$ cat config.mk
export PLATFORM = ihp-sg13g2
export DESIGN_NAME = md_unit
export DESIGN_NICKNAME = d
export VERILOG_FILES = /design/src/rtl/md_unit.sv
export SDC_FILE = /design/constraint.sdc
export NUM_CORES = 2
export LEC_CHECK = 0
export BUFFER_PORTS_ARGS = -buffer_cell sg13g2_buf_2
export CAP_MARGIN = 40
export CORE_MARGIN = 24
export CORE_UTILIZATION = 55
export CTS_BUF_LIST = sg13g2_buf_8 sg13g2_buf_16
export DETAILED_ROUTE_END_ITERATION = 10
export PLACE_DENSITY = 0.7
export SLEW_MARGIN = 25
export SYNTH_ARGS = -nofsm -noshare
export SYNTH_HDL_FRONTEND = slang
export SYNTH_SLANG_ARGS = --single-unit
export TNS_END_PERCENT = 1
$ cat constraint.sdc
create_clock -name clk -period 22.2 [get_ports clk]
set_input_delay 4.44 -clock clk [delete_from_list [all_inputs] [get_ports clk]]
set_output_delay 4.44 -clock clk [all_outputs]
set_load 0.005 [all_outputs]
$ cat src/rtl/md_unit.sv
// md_unit: multiply/divide unit owning the HI/LO pair.
// Multiplies form the full product at acceptance and commit after MUL_LAT edges.
// Divides run a bit-serial restoring divider (one bit per cycle), then a sign-fix/commit cycle.
module md_unit #(
    parameter int unsigned WIDTH   = 32,
    parameter int unsigned MUL_LAT = 5
) (
    input  logic             clk,
    input  logic             reset,
    input  logic             start,
    input  logic [2:0]       op,
    input  logic [WIDTH-1:0] a,
    input  logic [WIDTH-1:0] b,
    input  logic [WIDTH-1:0] wd,
    input  logic             mthi,
    input  logic             mtlo,
    input  logic             cancel,
    output logic             busy,
    output logic [WIDTH-1:0] hi,
    output logic [WIDTH-1:0] lo
);

    localparam int unsigned CW = $clog2(WIDTH) + 1;

    localparam logic [1:0] IDLE = 2'd0;
    localparam logic [1:0] MUL  = 2'd1;
    localparam logic [1:0] DIV  = 2'd2;
    localparam logic [1:0] FIX  = 2'd3;

    logic [1:0]         state_q, state_d;
    logic [CW-1:0]      cnt_q, cnt_d;
    logic [1:0]         mode_q, mode_d;    // op[2:1]: 00 plain, 10 accumulate, 11 subtract
    logic [2*WIDTH-1:0] prod_q, prod_d;    // product; low half holds raw dividend for b==0
    logic [WIDTH-1:0]   rem_q, rem_d;
    logic [WIDTH-1:0]   quo_q, quo_d;      // dividend bits shift out as quotient bits shift in
    logic [WIDTH-1:0]   dvs_q, dvs_d;
    logic               qneg_q, qneg_d;
    logic               rneg_q, rneg_d;
    logic               bzero_q, bzero_d;
    logic [WIDTH-1:0]   hi_q, hi_d;
    logic [WIDTH-1:0]   lo_q, lo_d;

    logic [2*WIDTH-1:0] ext_a, ext_b, hilo;
    logic [WIDTH:0]     trial;
    logic               is_div, a_neg, b_neg;

    assign busy = (state_q != IDLE);
    assign hi   = hi_q;
    assign lo   = lo_q;

    // Next-state, datapath and HI/LO update with reset > cancel > start > mthi > mtlo priority.
    always_comb begin
        state_d = state_q;
        cnt_d   = cnt_q;
        mode_d  = mode_q;
        prod_d  = prod_q;
        rem_d   = rem_q;
        quo_d   = quo_q;
        dvs_d   = dvs_q;
        qneg_d  = qneg_q;
        rneg_d  = rneg_q;
        bzero_d = bzero_q;
        hi_d    = hi_q;
        lo_d    = lo_q;

        is_div = (op[2:1] == 2'b01);
        a_neg  = op[0] & a[WIDTH-1];
        b_neg  = op[0] & b[WIDTH-1];
        ext_a  = op[0] ? {{WIDTH{a[WIDTH-1]}}, a} : {{WIDTH{1'b0}}, a};
        ext_b  = op[0] ? {{WIDTH{b[WIDTH-1]}}, b} : {{WIDTH{1'b0}}, b};
        hilo   = {hi_q, lo_q};
        // Partial remainder < divisor keeps this within WIDTH+1 bits for non-zero divisors.
        trial  = {rem_q, quo_q[WIDTH-1]} - {1'b0, dvs_q};

        if (cancel) begin
            state_d = IDLE;
            cnt_d   = '0;
        end else begin
            case (state_q)
                IDLE: begin
                    if (start) begin
                        mode_d = op[2:1];
                        if (is_div) begin
                            state_d = DIV;
                            cnt_d   = CW'(WIDTH - 1);
                            quo_d   = a_neg ? -a : a;
                            dvs_d   = b_neg ? -b : b;
                            rem_d   = '0;
                            qneg_d  = a_neg ^ b_neg;
                            rneg_d  = a_neg;
                            bzero_d = (b == '0);
                            prod_d  = {{WIDTH{1'b0}}, a};
                        end else begin
                            state_d = MUL;
                            cnt_d   = CW'(MUL_LAT - 1);
                            prod_d  = ext_a * ext_b;
                        end
                    end else if (mthi) begin
                        hi_d = wd;
                    end else if (mtlo) begin
                        lo_d = wd;
                    end
                end
                MUL: begin
                    if (cnt_q == '0) begin
                        state_d = IDLE;
                        case (mode_q)
                            2'b10:   {hi_d, lo_d} = hilo + prod_q;
                            2'b11:   {hi_d, lo_d} = hilo - prod_q;
                            default: {hi_d, lo_d} = prod_q;
                        endcase
                    end else begin
                        cnt_d = cnt_q - 1'b1;
                    end
                end
                DIV: begin
                    if (!trial[WIDTH]) begin
                        rem_d = trial[WIDTH-1:0];
                        quo_d = {quo_q[WIDTH-2:0], 1'b1};
                    end else begin
                        rem_d = {rem_q[WIDTH-2:0], quo_q[WIDTH-1]};
                        quo_d = {quo_q[WIDTH-2:0], 1'b0};
                    end
                    if (cnt_q == '0) begin
                        state_d = FIX;
                    end else begin
                        cnt_d = cnt_q - 1'b1;
                    end
                end
                default: begin  // FIX
                    state_d = IDLE;
                    if (bzero_q) begin
                        lo_d = '1;
                        hi_d = prod_q[WIDTH-1:0];
                    end else begin
                        lo_d = qneg_q ? -quo_q : quo_q;
                        hi_d = rneg_q ? -rem_q : rem_q;
                    end
                end
            endcase
        end
    end

    // State register with synchronous reset.
    always_ff @(posedge clk) begin
        if (reset) begin
            state_q <= IDLE;
            cnt_q   <= '0;
            mode_q  <= '0;
            prod_q  <= '0;
            rem_q   <= '0;
            quo_q   <= '0;
            dvs_q   <= '0;
            qneg_q  <= 1'b0;
            rneg_q  <= 1'b0;
            bzero_q <= 1'b0;
            hi_q    <= '0;
            lo_q    <= '0;
        end else begin
            state_q <= state_d;
            cnt_q   <= cnt_d;
            mode_q  <= mode_d;
            prod_q  <= prod_d;
            rem_q   <= rem_d;
            quo_q   <= quo_d;
            dvs_q   <= dvs_d;
            qneg_q  <= qneg_d;
            rneg_q  <= rneg_d;
            bzero_q <= bzero_d;
            hi_q    <= hi_d;
            lo_q    <= lo_d;
        end
    end

endmodule
* Yosys cells after proc, flatten, opt, wreduce, memory -nomap -nowiden
Index checks and enable logic that the tools add are counted.
** Word-level totals
- Bits in registers :: 237
- Input port bits :: 105
- Output and inout port bits :: 65
- Word-level logic and storage cells :: 92
** Operators by class
- Add/subtract/negate cells :: 8
- $mul :: 1
- Equality and inequality tests :: 14
- Muxes and demuxes :: 37
- Bitwise gates (word level) :: 5
- Reduce and logical (&&, ||, !) cells :: 15
** Operators by type and width (count)
- 32-bit 2-to-1 mux :: 18
- 32-bit one-hot mux with 2 select lines :: 4
- 64-bit 2-to-1 mux :: 3
- 32-bit one-hot mux with 3 select lines :: 2
- 32-bit negation :: 4
- 64-bit adder :: 1
- 64-bit by 64-bit multiplier with 64-bit output :: 1
- 64-bit subtractor :: 1
- 33-bit by 32-bit subtractor with 33-bit output :: 1
- 32-bit logical NOT :: 1
- 2-bit != test (second input constant) :: 9
- 6-bit 2-to-1 mux :: 2
- 6-bit one-hot mux with 2 select lines :: 1
- 3-bit AND reduction :: 3
- 2-bit 2-to-1 mux :: 4
- 4-bit AND reduction :: 2
- 2-bit equality test (second input constant) :: 3
- 6-bit logical NOT :: 1
- 2-bit one-hot mux with 3 select lines :: 1
- 6-bit AND reduction :: 1
- 2-bit nonzero test :: 3
- 6-bit by 1-bit subtractor with 6-bit output (second input constant) :: 1
- 5-bit 2-to-1 mux :: 1
- 5-bit AND reduction :: 1
- 7 further kinds :: 11

* Logic depth before layout (Yosys ltp)
- Depth in word-level cells :: 5
- Depth in mapped cells :: 55
- Gate-level depth less buffers :: 37

* Worst setup path before layout
OpenSTA, ideal clock, no wires.
- Kind :: input to register
- Start point :: input b[1]
- End point :: register prod_q[62]
- Library setup time :: 138 ps
- Data arrival time :: 9864 ps
- Required time :: 22062 ps
- Path slack :: 12198 ps
- Stages :: 52
- Buffers on the path :: 15
- Cells stage by stage :: buf_8 -> buf_16 -> buf_16 -> buf_16 -> nand4_1 -> o21ai_1 -> xnor2_1 -> xnor2_1 -> xnor2_1 -> buf_8 -> nor3_1 -> xnor2_1 -> xnor2_1 -> xnor2_1 -> xor2_1 -> xnor2_1 -> o21ai_1 -> buf_8 -> [16 not listed] -> buf_4 -> a221oi_1 -> nand3b_1 -> a221oi_1 -> buf_2 -> o21ai_1 -> a221oi_1 -> buf_2 -> o21ai_1 -> o21ai_1 -> a21oi_1 -> o21ai_1 -> buf_4 -> a21oi_2 -> o21ai_1 -> and2_2 -> o21ai_1 -> a221oi_1
** On the way
- Longest elaborated chain between the ends :: 3
** RTL lines
- start, declared :: RTL line 13 : input logic [WIDTH-1:0] b,
- 64-bit 2-to-1 mux :: RTL line 70 : ext_b = op[0] ? {{WIDTH{b[WIDTH-1]}}, b} : {{WIDTH{1'b0}}, b};
- 64-bit by 64-bit multiplier with 64-bit output :: RTL line 96 : prod_d = ext_a * ext_b;
- 64-bit 2-to-1 mux :: RTL line 83 : if (is_div) begin
- end signal, assigned :: RTL line 163 : prod_q <= prod_d;
- end, declared :: RTL line 33 : logic [2*WIDTH-1:0] prod_q, prod_d;
No other way between the ends.
A chain may end at the register's enable or synchronous reset.

* Worst setup path after layout
- Start point :: input a[14]
- End point :: register prod_q[62]
** On the way
- Longest elaborated chain between the ends :: 3
** RTL lines
- start, declared :: RTL line 12 : input logic [WIDTH-1:0] a,
- 64-bit 2-to-1 mux :: RTL line 69 : ext_a = op[0] ? {{WIDTH{a[WIDTH-1]}}, a} : {{WIDTH{1'b0}}, a};
- 64-bit by 64-bit multiplier with 64-bit output :: RTL line 96
- 64-bit 2-to-1 mux :: RTL line 83
No other way between the ends.

==> flow_metrics.tcl <==
set metrics [dict create \
    grt_antenna_before_repair 5 \
    metal4_length_um 35800 \
    yosysTopAreaCellShare_pct 19.9 \
    slew_viol_final 0 \
    route.vias.total 103000 \
    die_area_sq_mm 0.370 \
    cp.required_ns 22.33 \
    die_w_um 608 \
    synth_cells 16000 \
    crit_family "XOR/XNOR gates" \
    clk_latency_ns 0.28 \
    initial_core_util_pct 55.5 \
    top_layer_used "Metal5" \
    syn_area_sq_mm 0.173 \
    synth_common_cells "2369 x xnor2_1, 2340 x nand2_1, 1555 x o21ai_1, 1421 x buf_1, 1343 x nor2_1" \
    cts_setup_buffers 0 \
    syn_to_final_growth_pct -4.99 \
    maxCapViolations 0 \
    grt_first_pass_wirelength_um 653000 \
    grt_pass1_vias 94600 \
    cts_made_buffers 39 \
    grt_usage_pct 14.7 \
    clock_path_buffers 3 \
    final_nets 15500 \
    worstSetupEndpointType "flop" \
    first_pass_iters 5 \
    cts-root-buf "buf_16" \
    fin_setup_tns_ns 0 \
    coreArea_sq_mm 0.311 \
    finClkSkew_ns 0.0142 \
    yosys_warnings 1 \
    cp_slowest_stage_delay_ns 0.53 \
    hold_viol 0 \
    synth_seq_cells 237 \
    wl_um 442000 \
    slowest_stage "a221oi_1" \
    wl_metal3_um 218000 \
    hold_class "reg2reg" \
    cp_common_cell "xnor2_1" \
    cp_data_arrival_time_ns 12.47 \
    fillers 19500 \
    htree_levels 3 \
    cp_max_fo 8 \
    startpoint_type "input port" \
    cts_tree "built" \
    drv_fanout 0 \
    drc 0 \
    rsz0062_at_grt "no" \
    place_hpwl_um 383000 \
    first_iter_violations 7167 \
    worst-setup-path-type "in2reg" \
    yosysMostFrequentCell "xnor2_1" \
    crit_buf_inv 9 \
    overflow 0 \
    grt_max_degree 9 \
    wl_metal2_um 186000 \
    cts_hold_buf 0 \
    yosysUniqueCellTypes 43 \
    ant_nets 0 \
    worst_pin_slew_ns 0.822 \
    numClockSinks 237 \
    synth.area.top_cells "xnor2_1 20%, nand2_1 9.8%, o21ai_1 8.2%" \
    synth_ff_type "dfrbpq_1" \
    outcome "finished, final reports clean" \
    rows 147 \
    worst_slew_margin_rel_pct 67.2 \
    syn_area_per_cell_sq_um 10.8 \
    final.min_clock_period_ns 12.34 \
    routedWlPerCell_um 28.6 \
    finalSetupViolCount 0 \
    routed_via_density 6.66 \
    synth-seq-area-share_pct 6.72 \
    max_freq_ghz 0.0811 \
    die_height_um 608 \
    gp_congestion 0.591 \
    cts.clk_slew.worst_paths_ns 0.02 \
    num_io_pins 170 \
    port_buffers 169 \
    layout-drive-gt1-share_pct 1.68 \
    tap_cells 0 \
    synth_area_leader_cell "xnor2_1" \
    period_share_pct 55.6 \
    antenna_cells 0 \
    post_cts_resized 0 \
]
==> worst register-to-register path: cells and delay by family, from the launching register on <==
family | cells | stage delay [ns]
AO/OA/AOI/OAI | 21 | 3.67
AND/OR/NAND/NOR | 14 | 1.85
flip-flops | 1 | 0.22
multiplexers | 1 | 0.18
buffers and inverters | 1 | 0.16
==> through the flow <==
stage | hold slack (ns) | cell area, sq um | worst slack, ns | util [%] | instances
detailed placement | 0.277 | 162000 | 9.83 | 52.1 | 15400
floorplan | 0.259 | 174000 | 12.20 | - | 16300
global placement | 0.273 | 162000 | 9.90 | 52.1 | 15400
global route | 0.305 | 164000 | 9.40 | 52.7 | 15400
CTS | 0.284 | 164000 | 10.14 | 52.7 | 15400
finish | 0.288 | 164000 | 9.86 | 52.7 | 15400
==> final timing paths <==
path	from	to	slack, ns	depth (start not counted)
worst min register to register	cnt_q[5]	cnt_q[5]	0.29	1
worst max register to register	lo[1]	hi[31]	15.98	37
worst max-delay path	a[14]	prod_q[62]	9.86	44
worst min-delay path	cnt_q[5]	cnt_q[5]	0.29	1
==> sequential cells by signal (all words and copies together), names as in the netlist, 2 cells and up <==
name,count
prod_q,64
dvs_q,32
hi,32
lo,32
quo_q,32
rem_q,32
cnt_q,6
mode_q,2
state_q,2
==> kinds of logic (layout without fill, tap and decap cells) <==
family	Yosys count	count (layout)	synth area share [%]
XOR/XNOR	3130	3130	26.3
buffers and inverters	2523	1699	13.8
other	1	237	0.00420
multiplexers	85	85	0.930
flip-flops	237	237	6.72
AND/OR/NAND/NOR	6243	6243	30.2
AO/OA/AOI/OAI	3803	3803	22.0
==> cells in the final DEF, fill, tap and decap left out, types with 291 or more instances in the layout <==
| cell type | count |
|---|---|
| o21ai_1 | 1555 |
| xor2_1 | 761 |
| a21o_1 | 432 |
| nand4_1 | 323 |
| nor3_1 | 361 |
| a22oi_1 | 385 |
| nand2b_1 | 302 |
| inv_1 | 374 |
| nand3_1 | 342 |
| nor2_1 | 1343 |
| a21oi_1 | 1187 |
| or2_1 | 291 |
| nand2_1 | 2340 |
| buf_1 | 1110 |
| xnor2_1 | 2369 |
| and2_1 | 317 |
==> metal layers <==
metal / global-route usage (%) / vias up
Metal5: 0.0598 / -
Metal4: 1.04 / 208
Metal3: 26.8 / 4492
Metal2: 31.5 / 46900
Metal1: - / 51200
==> final cells by class <==
cell class | count | area [sq um] | share of cell area, %
multi-input combinational | 13300 | 137000 | 83.6
sequential | 237 | 11600 | 7.08
timing repair buffer | 1279 | 9590 | 5.84
inverter | 378 | 2060 | 1.26
clock buffer | 42 | 1880 | 1.15
tie | 237 | 1720 | 1.05
Power is left out: the tool's default activity adds up to more than one toggle a clock period on the data nets, which glitch-free logic cannot reach.
